### config.mk
export PLATFORM = ihp-sg13g2
export DESIGN_NAME = axi_lite_wr_router_flat
export DESIGN_NICKNAME = d
export VERILOG_FILES = /design/src/rtl/axi_wr_pkg.sv /design/src/rtl/axi_lite_wr_router_if.sv /design/src/rtl/axi_wr_decode.sv /design/src/rtl/axi_lite_wr_router.sv /design/src/flat_wrapper.sv
export SDC_FILE = /design/constraint.sdc
export NUM_CORES = 1
export LEC_CHECK = 0
export ABC_AREA = 1
export BUFFER_PORTS_ARGS = -buffer_cell sg13g2_buf_2
export CAP_MARGIN = 25
export CORE_ASPECT_RATIO = 1.25
export CORE_MARGIN = 20
export CORE_UTILIZATION = 40
export CTS_BUF_LIST = sg13g2_buf_8
export CTS_CLUSTER_SIZE = 8
export DETAILED_ROUTE_END_ITERATION = 12
export GPL_TIMING_DRIVEN = 0
export PLACE_DENSITY = 0.69
export SLEW_MARGIN = 20
export SYNTH_ARGS = -nofsm -noshare
export SYNTH_HDL_FRONTEND = slang
export SYNTH_SLANG_ARGS = --single-unit
export TNS_END_PERCENT = 50
### constraint.sdc
create_clock -name ACLK -period 2.09 [get_ports ACLK]
set_input_delay 0.1045 -clock ACLK [delete_from_list [all_inputs] [get_ports ACLK]]
set_output_delay 0.1045 -clock ACLK [all_outputs]
set_load 0.005 [all_outputs]
### src/rtl/axi_wr_pkg.sv
// -----------------------------------------------------------------------------
// axi_wr_pkg
// Shared types and helpers for the AXI4-Lite write router and its decoder.
//   resp_t      : AXI write response codes (OKAY / SLVERR / DECERR)
//   wr_state_t  : write-path FSM states
//   STRB_W      : strobe width for the default 32-bit data bus
//   idx_width() : width of a channel index for a given channel count
//   sat_inc16() : saturating 16-bit increment
// -----------------------------------------------------------------------------
package axi_wr_pkg;

   localparam int unsigned DEF_ADDR_W = 32;
   localparam int unsigned DEF_DATA_W = 32;
   localparam int unsigned STRB_W     = DEF_DATA_W / 8;

   typedef enum logic [1:0] {
      OKAY   = 2'b00,
      SLVERR = 2'b10,
      DECERR = 2'b11
   } resp_t;

   typedef enum logic [1:0] {
      IDLE,
      DECODE,
      PUSH,
      RESP
   } wr_state_t;

   // A single channel still needs a 1-bit index signal.
   function automatic int unsigned idx_width(input int unsigned n);
      return (n > 1) ? $clog2(n) : 1;
   endfunction

   function automatic logic [15:0] sat_inc16(input logic [15:0] v);
      return (&v) ? v : v + 16'd1;
   endfunction

endpackage

### src/rtl/axi_lite_wr_router_if.sv
// -----------------------------------------------------------------------------
// axi_lite_wr_router_if
// AXI4-Lite write-channel bundle (AW, W, B). No read channels.
//   AWADDR/AWVALID/AWREADY : write address channel
//   WDATA/WSTRB/WVALID/WREADY : write data channel
//   BRESP/BVALID/BREADY    : write response channel
// Modports: master (interconnect side), slave (router side).
// -----------------------------------------------------------------------------
interface axi_lite_wr_router_if #(
   parameter int unsigned ADDR_W = axi_wr_pkg::DEF_ADDR_W,
   parameter int unsigned DATA_W = axi_wr_pkg::DEF_DATA_W
);

   logic [ADDR_W-1:0]   AWADDR;
   logic                AWVALID;
   logic                AWREADY;
   logic [DATA_W-1:0]   WDATA;
   logic [DATA_W/8-1:0] WSTRB;
   logic                WVALID;
   logic                WREADY;
   logic [1:0]          BRESP;
   logic                BVALID;
   logic                BREADY;

   modport master (
      output AWADDR, AWVALID, WDATA, WSTRB, WVALID, BREADY,
      input  AWREADY, WREADY, BRESP, BVALID
   );

   modport slave (
      input  AWADDR, AWVALID, WDATA, WSTRB, WVALID, BREADY,
      output AWREADY, WREADY, BRESP, BVALID
   );

endinterface

### src/rtl/axi_wr_decode.sv
// -----------------------------------------------------------------------------
// axi_wr_decode
// Purely combinational address/strobe decoder shared by the write router and
// the planned read-side router.
//   addr_i    in  ADDR_W    byte address
//   strb_i    in  DATA_W/8  byte strobes
//   idx_o     out IDX_W     channel index (valid only when hit_o)
//   hit_o     out 1         address is at/above BASE_ADDR, stride-aligned and
//                           selects an existing channel
//   strb_ok_o out 1         all strobe bits set (full-word write)
// -----------------------------------------------------------------------------
module axi_wr_decode
   import axi_wr_pkg::*;
#(
   parameter int unsigned       ADDR_W    = 32,
   parameter int unsigned       DATA_W    = 32,
   parameter int unsigned       NUM_CH    = 4,
   parameter logic [ADDR_W-1:0] BASE_ADDR = '0,
   parameter int unsigned       CH_STRIDE = 4,
   localparam int unsigned      IDX_W     = idx_width(NUM_CH)
) (
   input  logic [ADDR_W-1:0]   addr_i,
   input  logic [DATA_W/8-1:0] strb_i,
   output logic [IDX_W-1:0]    idx_o,
   output logic                hit_o,
   output logic                strb_ok_o
);

   localparam int unsigned       STRIDE_SH   = $clog2(CH_STRIDE);
   localparam logic [ADDR_W-1:0] STRIDE_MASK = ADDR_W'(CH_STRIDE - 1);
   localparam logic [ADDR_W-1:0] NUM_CH_A    = ADDR_W'(NUM_CH);

   logic [ADDR_W-1:0] offset;
   logic [ADDR_W-1:0] slot;

   // Below-base addresses wrap to huge offsets; they are rejected explicitly
   // so the decision never depends on that wrap.
   assign offset    = addr_i - BASE_ADDR;
   assign slot      = offset >> STRIDE_SH;
   assign hit_o     = (addr_i >= BASE_ADDR) &&
                      ((offset & STRIDE_MASK) == '0) &&
                      (slot < NUM_CH_A);
   assign idx_o     = slot[IDX_W-1:0];
   assign strb_ok_o = &strb_i;

endmodule

### src/rtl/axi_lite_wr_router.sv
// -----------------------------------------------------------------------------
// axi_lite_wr_router
// AXI4-Lite write-only slave that pushes each accepted full-word write into one
// of NUM_CH downstream FIFOs selected by address, then answers on B.
//   ACLK      in  1        clock, rising edge
//   ARESET    in  1        synchronous reset, active-high
//   s_axi     slave        AW / W / B channels
//   ch_full   in  NUM_CH   per-channel FIFO full
//   ch_wr_en  out NUM_CH   push strobe, one-hot or zero
//   ch_wdata  out DATA_W   push data, shared by all channels
//   err_count out 16       saturating count of non-OKAY responses
// AW and W are captured independently; once both are held the FSM walks
// IDLE -> DECODE -> PUSH -> RESP (errors skip PUSH). A full FIFO stalls PUSH
// for at most TIMEOUT cycles (0 = forever) before answering SLVERR.
// -----------------------------------------------------------------------------
module axi_lite_wr_router
   import axi_wr_pkg::*;
#(
   parameter int unsigned       ADDR_W    = 32,
   parameter int unsigned       DATA_W    = 32,
   parameter int unsigned       NUM_CH    = 4,
   parameter logic [ADDR_W-1:0] BASE_ADDR = '0,
   parameter int unsigned       CH_STRIDE = 4,
   parameter int unsigned       TIMEOUT   = 256
) (
   input  logic                ACLK,
   input  logic                ARESET,
   axi_lite_wr_router_if.slave s_axi,
   input  logic [NUM_CH-1:0]   ch_full,
   output logic [NUM_CH-1:0]   ch_wr_en,
   output logic [DATA_W-1:0]   ch_wdata,
   output logic [15:0]         err_count
);

   localparam int unsigned NBYTES = DATA_W / 8;
   localparam int unsigned IDX_W  = idx_width(NUM_CH);
   localparam int unsigned CNT_W  = (TIMEOUT > 1) ? $clog2(TIMEOUT + 1) : 1;

   wr_state_t         state_q,     state_d;
   logic              aw_held_q,   aw_held_d;
   logic              w_held_q,    w_held_d;
   logic [ADDR_W-1:0] addr_q,      addr_d;
   logic [DATA_W-1:0] data_q,      data_d;
   logic [NBYTES-1:0] strb_q,      strb_d;
   logic [IDX_W-1:0]  idx_q,       idx_d;
   resp_t             resp_q,      resp_d;
   logic [CNT_W-1:0]  stall_cnt_q, stall_cnt_d;
   logic [15:0]       err_cnt_q,   err_cnt_d;

   logic              aw_hs, w_hs, b_hs;
   logic [IDX_W-1:0]  dec_idx;
   logic              dec_hit, dec_strb_ok;
   logic [NUM_CH-1:0] sel_oh;
   logic              full_sel;
   logic              push;

   axi_wr_decode #(
      .ADDR_W    (ADDR_W),
      .DATA_W    (DATA_W),
      .NUM_CH    (NUM_CH),
      .BASE_ADDR (BASE_ADDR),
      .CH_STRIDE (CH_STRIDE)
   ) u_decode (
      .addr_i    (addr_q),
      .strb_i    (strb_q),
      .idx_o     (dec_idx),
      .hit_o     (dec_hit),
      .strb_ok_o (dec_strb_ok)
   );

   // Ready depends on registers only, so no VALID->READY combinational path.
   assign s_axi.AWREADY = (state_q == IDLE) && !aw_held_q;
   assign s_axi.WREADY  = (state_q == IDLE) && !w_held_q;
   assign s_axi.BVALID  = (state_q == RESP);
   assign s_axi.BRESP   = resp_q;

   assign aw_hs = s_axi.AWVALID && s_axi.AWREADY;
   assign w_hs  = s_axi.WVALID  && s_axi.WREADY;
   assign b_hs  = s_axi.BVALID  && s_axi.BREADY;

   always_comb begin
      sel_oh = '0;
      for (int i = 0; i < NUM_CH; i++) begin
         if (idx_q == IDX_W'(i)) sel_oh[i] = 1'b1;
      end
   end

   // Full gating is same-cycle: the push fires in the very cycle full drops.
   assign full_sel  = |(ch_full & sel_oh);
   assign push      = (state_q == PUSH) && !full_sel;
   assign ch_wr_en  = push ? sel_oh : '0;
   assign ch_wdata  = data_q;
   assign err_count = err_cnt_q;

   always_comb begin
      // NOTE: every _d starts as its _q so each path assigns it; no latches.
      state_d     = state_q;
      aw_held_d   = aw_held_q;
      w_held_d    = w_held_q;
      addr_d      = addr_q;
      data_d      = data_q;
      strb_d      = strb_q;
      idx_d       = idx_q;
      resp_d      = resp_q;
      stall_cnt_d = stall_cnt_q;
      err_cnt_d   = err_cnt_q;

      if (aw_hs) begin
         addr_d    = s_axi.AWADDR;
         aw_held_d = 1'b1;
      end
      if (w_hs) begin
         data_d   = s_axi.WDATA;
         strb_d   = s_axi.WSTRB;
         w_held_d = 1'b1;
      end

      unique case (state_q)
         IDLE: begin
            if (aw_held_q && w_held_q) state_d = DECODE;
         end
         DECODE: begin
            // Address errors take priority over strobe errors.
            if (!dec_hit) begin
               resp_d  = DECERR;
               state_d = RESP;
            end else if (!dec_strb_ok) begin
               resp_d  = SLVERR;
               state_d = RESP;
            end else begin
               idx_d   = dec_idx;
               state_d = PUSH;
            end
         end
         PUSH: begin
            if (!full_sel) begin
               resp_d  = OKAY;
               state_d = RESP;
            end else begin
               stall_cnt_d = stall_cnt_q + CNT_W'(1);
               if ((TIMEOUT != 0) && (stall_cnt_d == CNT_W'(TIMEOUT))) begin
                  resp_d  = SLVERR;
                  state_d = RESP;
               end
            end
         end
         RESP: begin
            if (b_hs) begin
               aw_held_d   = 1'b0;
               w_held_d    = 1'b0;
               stall_cnt_d = '0;
               state_d     = IDLE;
               if (resp_q != OKAY) err_cnt_d = sat_inc16(err_cnt_q);
            end
         end
         default: state_d = IDLE;
      endcase
   end

   always_ff @(posedge ACLK) begin
      if (ARESET) begin
         state_q     <= IDLE;
         aw_held_q   <= 1'b0;
         w_held_q    <= 1'b0;
         // NOTE: datapath registers are reset as well; ch_wdata reads 0 out of reset.
         addr_q      <= '0;
         data_q      <= '0;
         strb_q      <= '0;
         idx_q       <= '0;
         resp_q      <= OKAY;
         stall_cnt_q <= '0;
         err_cnt_q   <= '0;
      end else begin
         // NOTE: non-blocking so every flop samples the pre-edge value of the others.
         state_q     <= state_d;
         aw_held_q   <= aw_held_d;
         w_held_q    <= w_held_d;
         addr_q      <= addr_d;
         data_q      <= data_d;
         strb_q      <= strb_d;
         idx_q       <= idx_d;
         resp_q      <= resp_d;
         stall_cnt_q <= stall_cnt_d;
         err_cnt_q   <= err_cnt_d;
      end
   end

endmodule

### src/flat_wrapper.sv
// flat-port wrapper written by rule: the top's interface ports become plain ports
module axi_lite_wr_router_flat import axi_wr_pkg::*;
#(
   parameter int unsigned       ADDR_W    = 32,
   parameter int unsigned       DATA_W    = 32,
   parameter int unsigned       NUM_CH    = 4,
   parameter logic [ADDR_W-1:0] BASE_ADDR = '0,
   parameter int unsigned       CH_STRIDE = 4,
   parameter int unsigned       TIMEOUT   = 256
)
  (ACLK, ARESET, ch_full, ch_wr_en, ch_wdata, err_count, s_axi_AWADDR, s_axi_AWVALID, s_axi_WDATA, s_axi_WSTRB, s_axi_WVALID, s_axi_BREADY, s_axi_AWREADY, s_axi_WREADY, s_axi_BRESP, s_axi_BVALID);
  axi_lite_wr_router_if #(.ADDR_W(ADDR_W), .DATA_W(DATA_W)) s_axi_i ();
  input  logic ACLK;
  input  logic ARESET;
  input  logic [NUM_CH-1:0] ch_full;
  output logic [NUM_CH-1:0] ch_wr_en;
  output logic [DATA_W-1:0] ch_wdata;
  output logic [15:0] err_count;
  input wire logic [$bits(s_axi_i.AWADDR)-1:0] s_axi_AWADDR;
  input wire logic [$bits(s_axi_i.AWVALID)-1:0] s_axi_AWVALID;
  input wire logic [$bits(s_axi_i.WDATA)-1:0] s_axi_WDATA;
  input wire logic [$bits(s_axi_i.WSTRB)-1:0] s_axi_WSTRB;
  input wire logic [$bits(s_axi_i.WVALID)-1:0] s_axi_WVALID;
  input wire logic [$bits(s_axi_i.BREADY)-1:0] s_axi_BREADY;
  output wire logic [$bits(s_axi_i.AWREADY)-1:0] s_axi_AWREADY;
  output wire logic [$bits(s_axi_i.WREADY)-1:0] s_axi_WREADY;
  output wire logic [$bits(s_axi_i.BRESP)-1:0] s_axi_BRESP;
  output wire logic [$bits(s_axi_i.BVALID)-1:0] s_axi_BVALID;
  assign s_axi_i.AWADDR = s_axi_AWADDR;
  assign s_axi_i.AWVALID = s_axi_AWVALID;
  assign s_axi_i.WDATA = s_axi_WDATA;
  assign s_axi_i.WSTRB = s_axi_WSTRB;
  assign s_axi_i.WVALID = s_axi_WVALID;
  assign s_axi_i.BREADY = s_axi_BREADY;
  assign s_axi_AWREADY = s_axi_i.AWREADY;
  assign s_axi_WREADY = s_axi_i.WREADY;
  assign s_axi_BRESP = s_axi_i.BRESP;
  assign s_axi_BVALID = s_axi_i.BVALID;
  axi_lite_wr_router #(.ADDR_W(ADDR_W), .DATA_W(DATA_W), .NUM_CH(NUM_CH), .BASE_ADDR(BASE_ADDR), .CH_STRIDE(CH_STRIDE), .TIMEOUT(TIMEOUT)) u_core (.ACLK(ACLK), .ARESET(ARESET), .s_axi(s_axi_i), .ch_full(ch_full), .ch_wr_en(ch_wr_en), .ch_wdata(ch_wdata), .err_count(err_count));
endmodule
==> results of run 1 <==
## power breakdown
group          switching (mW)  internal, mW
sequential             0.0455          2.82
combinational           0.259         0.172
clock                   0.486         0.609
## worst max-delay path: cells and delay by family (launching register included)
family                 cells  cell delay, ns
AND/OR/NAND/NOR           10            1.30
buffers and inverters      3            0.33
flip-flops                 1            0.23
## sequential cells by signal (all words and copies together), names as in the netlist
signal	count
u_core.addr_q	32
u_core.aw_held_q	1
u_core.ch_wdata	32
u_core.err_count	16
u_core.idx_q	2
u_core.s_axi.BRESP	2
u_core.stall_cnt_q	9
u_core.state_q	2
u_core.strb_q	4
u_core.w_held_q	1
## worst paths after layout
check | end | cells after the start | slack (ns)
worst min register to register | u_core.stall_cnt_q[3] | 2 | 0.28
worst max-delay path | u_core.err_count[8] | 13 | 0.1
worst min-delay path | u_core.addr_q[24] | 3 | 0.08
worst max register to register | u_core.err_count[8] | 13 | 0.1
## final cells by class
type / count / area [um^2] / share of cell area (%)
clock inverter: 11 / 59.9 / 0.531
clock buffer: 17 / 401 / 3.56
buffer: 30 / 243 / 2.16
inverter: 97 / 543 / 4.81
tie: 101 / 733 / 6.50
multi-input combinational: 314 / 2890 / 25.6
sequential: 101 / 4950 / 43.9
timing repair buffer: 167 / 1450 / 12.9
## logic make-up after synthesis
family	count (synthesis)	synth area share (%)
XOR/XNOR	12	2.02
AND/OR/NAND/NOR	127	12.9
AO/OA/AOI/OAI	175	18.5
other	1	0.0841
buffers and inverters	127	9.10
flip-flops	101	57.3
## timing repair
action | in CTS | in global routing
hold buffers | 0 | 0
hold endpoints to repair | 0 | 0
gates resized for setup | 0 | 1
setup buffers | 3 | 2
endpoints found under the setup margin | 9 | 11
pin swaps | 2 | 2
## per-stage QoR
step	TNS, ns	power, mW	cell area (um^2)	cells	hold WS (ns)
2_1_floorplan	0	3.10	9360	643	0.243
3_3_place_gp	0	3.28	10600	775	0.273
3_5_place_dp	-0.712	3.32	10800	805	0.276
4_1_cts	0	4.43	11300	836	0.0617
5_1_grt	-0.00549	4.55	11300	838	0.0613
6_report	0	4.39	11300	838	0.0780
## layer usage
metal / vias to the layer above / wire length (um) / GRT usage (%)
Metal1: 2340 / - / -
Metal2: 1855 / 11100 / 19.8
Metal3: 74 / 7480 / 10.4
Metal4: 0 / 399 / 0
Metal5: - / 0 / 0
## cells in the mapped netlist (all sizes together)
| cell type | instances | area share [%] |
|---|---|---|
| nor4 | 7 | 0.88 |
| and4 | 1 | 0.17 |
| nor3 | 14 | 1.7 |
| nor2b | 4 | 0.42 |
| dfrbpq | 101 | 57 |
| buf | 30 | 2.8 |
| nand4 | 5 | 0.63 |
| xnor2 | 12 | 2.0 |
| nand2 | 37 | 3.2 |
| nand2b | 2 | 0.21 |
| inv | 97 | 6.3 |
| o21ai | 78 | 8.2 |
| a22oi | 1 | 0.13 |
| nor2 | 33 | 3.2 |
| a21oi | 95 | 10 |
| a221oi | 1 | 0.17 |
| nand3 | 23 | 2.4 |
| and2 | 1 | 0.11 |
| tiehi | 1 | 0.084 |
==> out/summary.txt, run 1 <==
Hold Crit Class = in2reg
Synth Cell Area = 8630 um^2
num ports = 134
failing checks = max-fanout violations
1st-iter DRT viols = 197
min Tclk post-route = 1.99 ns
crit path DAT = 2.10 ns
Num CTS Buffers = 17
die extent in x = 171 um
element type at the critical path start = register
Hold Path Origin = s_axi_AWADDR[24]
Die Height = 204 um
row cnt = 42
Synth cell types = 28
Crit. End Element = register
worst slack, placed = -0.102 ns
Worst Tran Pin Value = 0.315 ns
htree depth = 4
CTS max path bufs = 2
CTS tree = done
Reg-to-Reg Start = u_core.err_count[1]
most repeated library cell on the critical path = nor3_2
vias in the first global route = 4448
DRC = 0
final WL = 18.9 mm
die area = 35000 um^2
Worst Skew = 0.00307 ns
Final Setup Violations = 0
largest net degree at the start of global routing = 17
commonest non-fill, non-tap cell in the layout = buf_2
RePlAce Congestion = 0.566
VDD IR max = 0.00572 V
Routed Antenna Nets = 0
total of max-cap violations = 0
initial antenna violation count = 0
Tot GR Track Use = 7.31%
n_taps = 0
cell-by-cell listing of the critical path = nand2_2, nor3_2, nand4_1, nor3_2, nand4_1, nor3_2, nand3_1, buf_4, buf_8, buf_1, nand3_1, nand2_1, nor2_1
Gate Count Post-Synth = 543
grt total ovfl = 0
Buffers on Ports = 132
slowest CP cell = dfrbpq_1
share of post-route cells with drive strength above 1 = 20.3%
CTS clk-pin slew, worst paths = 0.03 ns
# diodes = 0
Crit Path Class = reg2reg
most frequent cells in the layout = buf_2 (134), inv_1 (106), dfrbpq_1 (101), tiehi (101), a21oi_1 (94)
beginning of the critical path = u_core.err_count[1]
WP data required = 2.20 ns
Max Fanout on Critical Path = 8
via count = 4269
first-pass GRT wire length = 29.0 mm
Final Cycle Share = 95.3%
final worst setup slack = 0.0989 ns
Worst slew margin = 87.4%
P per Cell Area = 390 nW/um^2
clock sink count = 101
Fin. Hold Viols = 0
Post-Route Utilization = 54.2%
HPWL Detailed = 15.6 mm
max-fanout violation count = 1
Slew Viols, Final = 0
CP peak stage delay = 0.23 ns
Static Leak = 642 nW
Initial Util = 41.5%
achievable frequency = 0.502 GHz
core area = 20800 um^2
clock latency on the worst-skew pair = 0.23 ns
sequential share of the synthesized area = 57.3%
drt first pass iters = 4
Layout area overhead = 30.6%
average size of a mapped cell = 15.9 um^2
routed len/inst = 22.6 um
post-DR vias/cell = 5.09
Ys Warns = 1
CTS Root Cell = buf_8
Yosys reg bits = 101
Final nets = 906
status = complete, but fails checks
Fill cells = 1211
Power figures use the tool's default switching activity.
==> run 2: changes to the inputs <==
--- a/config.mk
+++ b/config.mk
@@ -5,11 +5,9 @@
 export SDC_FILE = /design/constraint.sdc
 export NUM_CORES = 1
 export LEC_CHECK = 0
-export ABC_AREA = 1
 export BUFFER_PORTS_ARGS = -buffer_cell sg13g2_buf_2
 export CAP_MARGIN = 25
 export CORE_ASPECT_RATIO = 1.25
-export CORE_MARGIN = 20
 export CORE_UTILIZATION = 40
 export CTS_BUF_LIST = sg13g2_buf_8
 export CTS_CLUSTER_SIZE = 8
==> constraint.sdc (replaced) <==
create_clock -name ACLK -period 2.3 [get_ports ACLK]
set_input_delay 0.115 -clock ACLK [delete_from_list [all_inputs] [get_ports ACLK]]
set_output_delay 0.115 -clock ACLK [all_outputs]
set_load 0.005 [all_outputs]
==> out/summary.txt, run 2 <==
status = complete, but fails checks
failing checks = max-fanout violations
sequential share of the synthesized area = 56.9%
CTS max path bufs = 2
routed len/inst = 23.2 um
Yosys reg bits = 101
Non-Filler Instances = 813
CTS clk-pin slew, worst paths = 0.03 ns
HPWL Detailed = 15.6 mm
min Tclk post-route = 1.55 ns
post-DR vias/cell = 5.30
Gate Count Post-Synth = 526
ys flop type = dfrbpq_1
Hold Path Origin = s_axi_WDATA[25]
CTS Root Cell = buf_8
Buffers on Ports = 132
Ys Warns = 1
Slew Viols, Final = 0
RSZ-0062 raised after global routing = no
synth cell count leaders = nand2_1 (153), dfrbpq_1 (101), a21oi_1 (83), nor2_1 (24), buf_1 (23)
Worst Skew = 0.00524 ns
average size of a mapped cell = 16.5 um^2
Synth cell types = 32
r2r setup slk = 0.75 ns
Tot GR Track Use = 7.72%
total of max-cap violations = 0
num ports = 134
Die Height = 200 um
DP Area = 10800 um^2
Fin. Hold Viols = 0
Setup Fix Bufs, Post-CTS = 0
1st-iter DRT viols = 180
Layout area overhead = 29.7%
# diodes = 0
core area = 21400 um^2
top-count cell post-synth = nand2_1
grt total ovfl = 0
Final nets = 881
WHS = 0.0519 ns
DRC = 0
clock sink count = 101
final worst setup slack = 0.748 ns
Synth area leader = dfrbpq_1
Post-CTS Resized = 0
Crit Path Class = reg2reg
largest net degree at the start of global routing = 17
first-pass GRT wire length = 28.9 mm
initial antenna violation count = 0
Cell Count Post-Placement = 785
row cnt = 43
wire length on Metal3 = 7.38 mm
Synth area leaders = dfrbpq_1 (57%), nand2_1 (13%), a21oi_1 (8.7%), nor2_1 (2.0%), buf_1 (1.9%)
element type at the critical path start = register
CP endpoint = u_core.ch_wdata[30]
VDD IR max = 0.00746 V
Num CTS Buffers = 17
beginning of the critical path = u_core.state_q[0]
RePlAce Congestion = 0.546
via count = 4311
achievable frequency = 0.644 GHz
WP data required = 2.40 ns
clock latency on the worst-skew pair = 0.23 ns
Reg-to-Reg Start = u_core.state_q[0]
P per Cell Area = 351 nW/um^2
CTS tree = done
post-cts hold buffer count = 0
die extent in x = 167 um
worst slack, placed = 0.754 ns
most frequent cells in the layout = nand2_1 (153), buf_2 (142), dfrbpq_1 (101), tiehi (101), a21oi_1 (83)
Max Fanout on Critical Path = 8
Final Setup Violations = 0
vias in the first global route = 4355
Synth Cell Area = 8700 um^2
commonest non-fill, non-tap cell in the layout = nand2_1
Crit. End Element = register
Initial Util = 40.7%
max-fanout violation count = 1
share of the synthesized area in the top cell type = 56.9%
htree depth = 4
r2r worst-path depth = 9
share of post-route cells with drive strength above 1 = 20.2%
Detail Route Metal4 WL = 452 um
crit path DAT = 1.65 ns
die area = 33400 um^2
drt first pass iters = 5
reg2reg end = u_core.ch_wdata[30]
final WL = 18.8 mm
Final Cycle Share = 67.5%
Static Leak = 675 nW
Worst slew margin = 85.4%
DRT Metal2 WL = 11.0 mm
setup TNS = 0 ns
Worst Tran Pin Value = 0.365 ns
n_taps = 0
Routed Antenna Nets = 0
final instance area = 11300 um^2
Hold Crit Class = in2reg
run 2: layout make-up:
class | count | area (um^2)
Inverter | 14 | 76.2
Tie cell | 101 | 733
Clock buffer | 17 | 401
Sequential cell | 101 | 4950
Clock inverter | 11 | 59.9
Timing Repair Buffer | 159 | 1390
Multi-Input combinational cell | 375 | 3370
Fill cell | 1252 | 10100
Buffer | 35 | 296
run 2: layer usage:
metal   part of all wire, %  up-vias  global-route usage (%)
Metal3                   39       74                    10.7
Metal5                    0        -                       0
Metal1                    -     2327                       -
Metal4                  2.4        0                       0
Metal2                   58     1910                    21.7
run 2: worst max-delay path: stages, from the launching register on:
cell and delay [ns]:
dfrbpq_1 0.17, buf_1 0.12, nor3_1 0.27, and2_1 0.15, buf_2 0.08, buf_1 0.16
buf_2 0.13, buf_1 0.16, nand2_1 0.10, a21oi_1 0.08
run 2: power by group:
group	switching, mW	internal, mW
Sequential	0.0386	2.53
Combinational	0.238	0.166
Clock	0.436	0.553
Total	0.713	3.25
run 2: cell families (layout without fill, tap and decap cells):
kind of cell	after synthesis	count (layout)	share of synthesized area, %
compound gates	101	101	10.9
xor+xnor	9	9	1.50
buf+inv	49	236	4.28
flops	101	101	56.9
mux	8	8	1.90
other cells	1	101	0.0835
simple gates	257	257	24.5
run 2: how the worst min path moves through the flow:
stage | to | slack (ns) | depth (start not counted)
CTS | u_core.ch_wdata[25] | 0.04 | 3
global placement | u_core.w_held_q | 0.28 | 2
finish | u_core.ch_wdata[25] | 0.05 | 3
global route | u_core.ch_wdata[25] | 0.03 | 3
floorplan | u_core.addr_q[0] | 0.22 | 2
detailed placement | u_core.ch_wdata[25] | 0.29 | 3
run 2: stage by stage:
step | power [mW] | utilization [%]
floorplan | 2.80 | -
global placement | 2.96 | 49.7
detailed placement | 3.00 | 50.6
CTS | 3.99 | 52.8
global route | 4.11 | 52.8
finish | 3.96 | 52.8
==> run 3: changes to the inputs <==
==> constraint.sdc (replaced) <==
create_clock -name ACLK -period 1.5 [get_ports ACLK]
set_input_delay 0.075 -clock ACLK [delete_from_list [all_inputs] [get_ports ACLK]]
set_output_delay 0.075 -clock ACLK [all_outputs]
set_load 0.005 [all_outputs]
==> out/summary.txt, run 3 (synthesis results as in run 2) <==
initial antenna violation count = 0
num ports = 134
clock sink count = 101
achievable frequency = 0.720 GHz
CTS clk-pin slew, worst paths = 0.03 ns
core area = 21400 um^2
HPWL Detailed = 15.6 mm
Crit. End Element = register
Worst slew margin = 88.8%
CTS max path bufs = 2
VDD IR max = 0.0115 V
element type at the critical path start = register
share of post-route cells with drive strength above 1 = 20.7%
most frequent cells in the layout = nand2_1 (153), buf_2 (147), tiehi (101), dfrbpq_1 (100), a21oi_1 (83)
Fin. Hold Viols = 0
grt total ovfl = 0
Hold Crit Class = in2reg
die extent in x = 167 um
routed len/inst = 23.0 um
DRC = 0
RSZ-0062 raised after global routing = yes
crit path DAT = 1.48 ns
1st-iter DRT viols = 205
max-fanout violation count = 1
first-pass GRT wire length = 29.0 mm
status = complete, but fails checks
Routed Antenna Nets = 0
P per Cell Area = 529 nW/um^2
vias in the first global route = 4372
post-DR vias/cell = 5.25
min Tclk post-route = 1.39 ns
row cnt = 43
Final nets = 897
Buffers on Ports = 132
n_taps = 0
via count = 4356
CTS tree = done
Crit Path Class = reg2reg
clock latency on the worst-skew pair = 0.23 ns
Fill cells = 1233
Worst Tran Pin Value = 0.280 ns
final instance area = 11600 um^2
register area = 4950 um^2
commonest non-fill, non-tap cell in the layout = nand2_1
area taken by multi-input logic gates = 3380 um^2
CTS Root Cell = buf_8
Final Setup Violations = 0
Num CTS Buffers = 17
failing checks = max-fanout violations
final WL = 19.1 mm
Die Height = 200 um
WHS = 0.0204 ns
DR top layer = Metal5
DRT Metal2 WL = 11.3 mm
die area = 33400 um^2
htree depth = 4
WP data required = 1.60 ns
Tot GR Track Use = 7.75%
Final Cycle Share = 92.6%
DP Area = 10800 um^2
Detail Route Metal4 WL = 420 um
# diodes = 0
total of max-cap violations = 0
Worst Skew = 0.00490 ns
drt first pass iters = 6
wire length on Metal3 = 7.35 mm
Slew Viols, Final = 0
Initial Util = 40.7%
largest net degree at the start of global routing = 17
RePlAce Congestion = 0.546
Max Fanout on Critical Path = 8
Static Leak = 665 nW
Layout area overhead = 32.9%
[run 3: cell types whose count changed in the layout (fill, tap and decap cells not counted)]
cell           delta
dfrbpq_2          +1
buf_1             -4
buf_2             +5
nor3_1            -2
dfrbpq_1          -1
nor3_2            +2
dlygate4sd3_1    +15
[run 3: layout make-up]
class	instances	area share (%)
Clock inverter	11	0.518
Clock buffer	17	3.47
Sequential cell	101	42.8
Buffer	35	2.56
Multi-Input combinational cell	375	29.3
Tie cell	101	6.34
Inverter	14	0.660
Timing Repair Buffer	175	14.3
[run 3: power breakdown]
group          switching [mW]  total, mW  internal (mW)
combinational           0.373      0.657          0.284
clock                   0.662       1.51          0.848
sequential             0.0600       3.94           3.88
[run 3: worst max-delay path: stages (launching register included)]
cell and delay [ns]:
dfrbpq_1 0.17, buf_1 0.13, nor3_2 0.19, and2_1 0.13
buf_2 0.07, buf_2 0.12, buf_2 0.11, buf_1 0.16
nand2_1 0.10, a21oi_1 0.08
[run 3: per-layer routing]
| metal | vias up | track usage, % |
|---|---|---|
| Metal4 | 2 | 0 |
| Metal1 | 2355 | - |
| Metal3 | 83 | 10.7 |
| Metal5 | - | 0 |
| Metal2 | 1916 | 21.8 |
[run 3: through the flow]
step	total power, mW	worst slack, ns	utilization, %	instances	setup TNS, ns
final	6.11	0.112	54.0	829	0
after global routing	6.34	-0.00785	54.0	829	-0.00922
after CTS	6.13	-0.0622	53.1	817	-1.41
after detailed placement	4.60	-0.0464	50.6	785	-0.818
after global placement	4.54	0.0907	49.7	758	0
after floorplan	4.29	0.240	-	626	0
[run 3: worst paths after layout]
path / from / to / cells after the start / slack (ns)
setup / recovery: u_core.state_q[0] / u_core.ch_wdata[30] / 9 / 0.11
hold / removal: s_axi_WDATA[6] / u_core.ch_wdata[6] / 3 / 0.02
setup reg to reg: u_core.state_q[0] / u_core.ch_wdata[30] / 9 / 0.11
hold reg to reg: u_core.ch_wdata[15] / u_core.ch_wdata[15] / 2 / 0.30
[run 3: what timing repair did]
item | in CTS | in global routing
cloned | 0 | 0
hold buffers | 4 | 11
setup buffers | 0 | 1
hold endpoints to repair | 4 | 11
resized for setup | 0 | 8
endpoints found under the setup margin | 38 | 56
pin swaps | 0 | 4
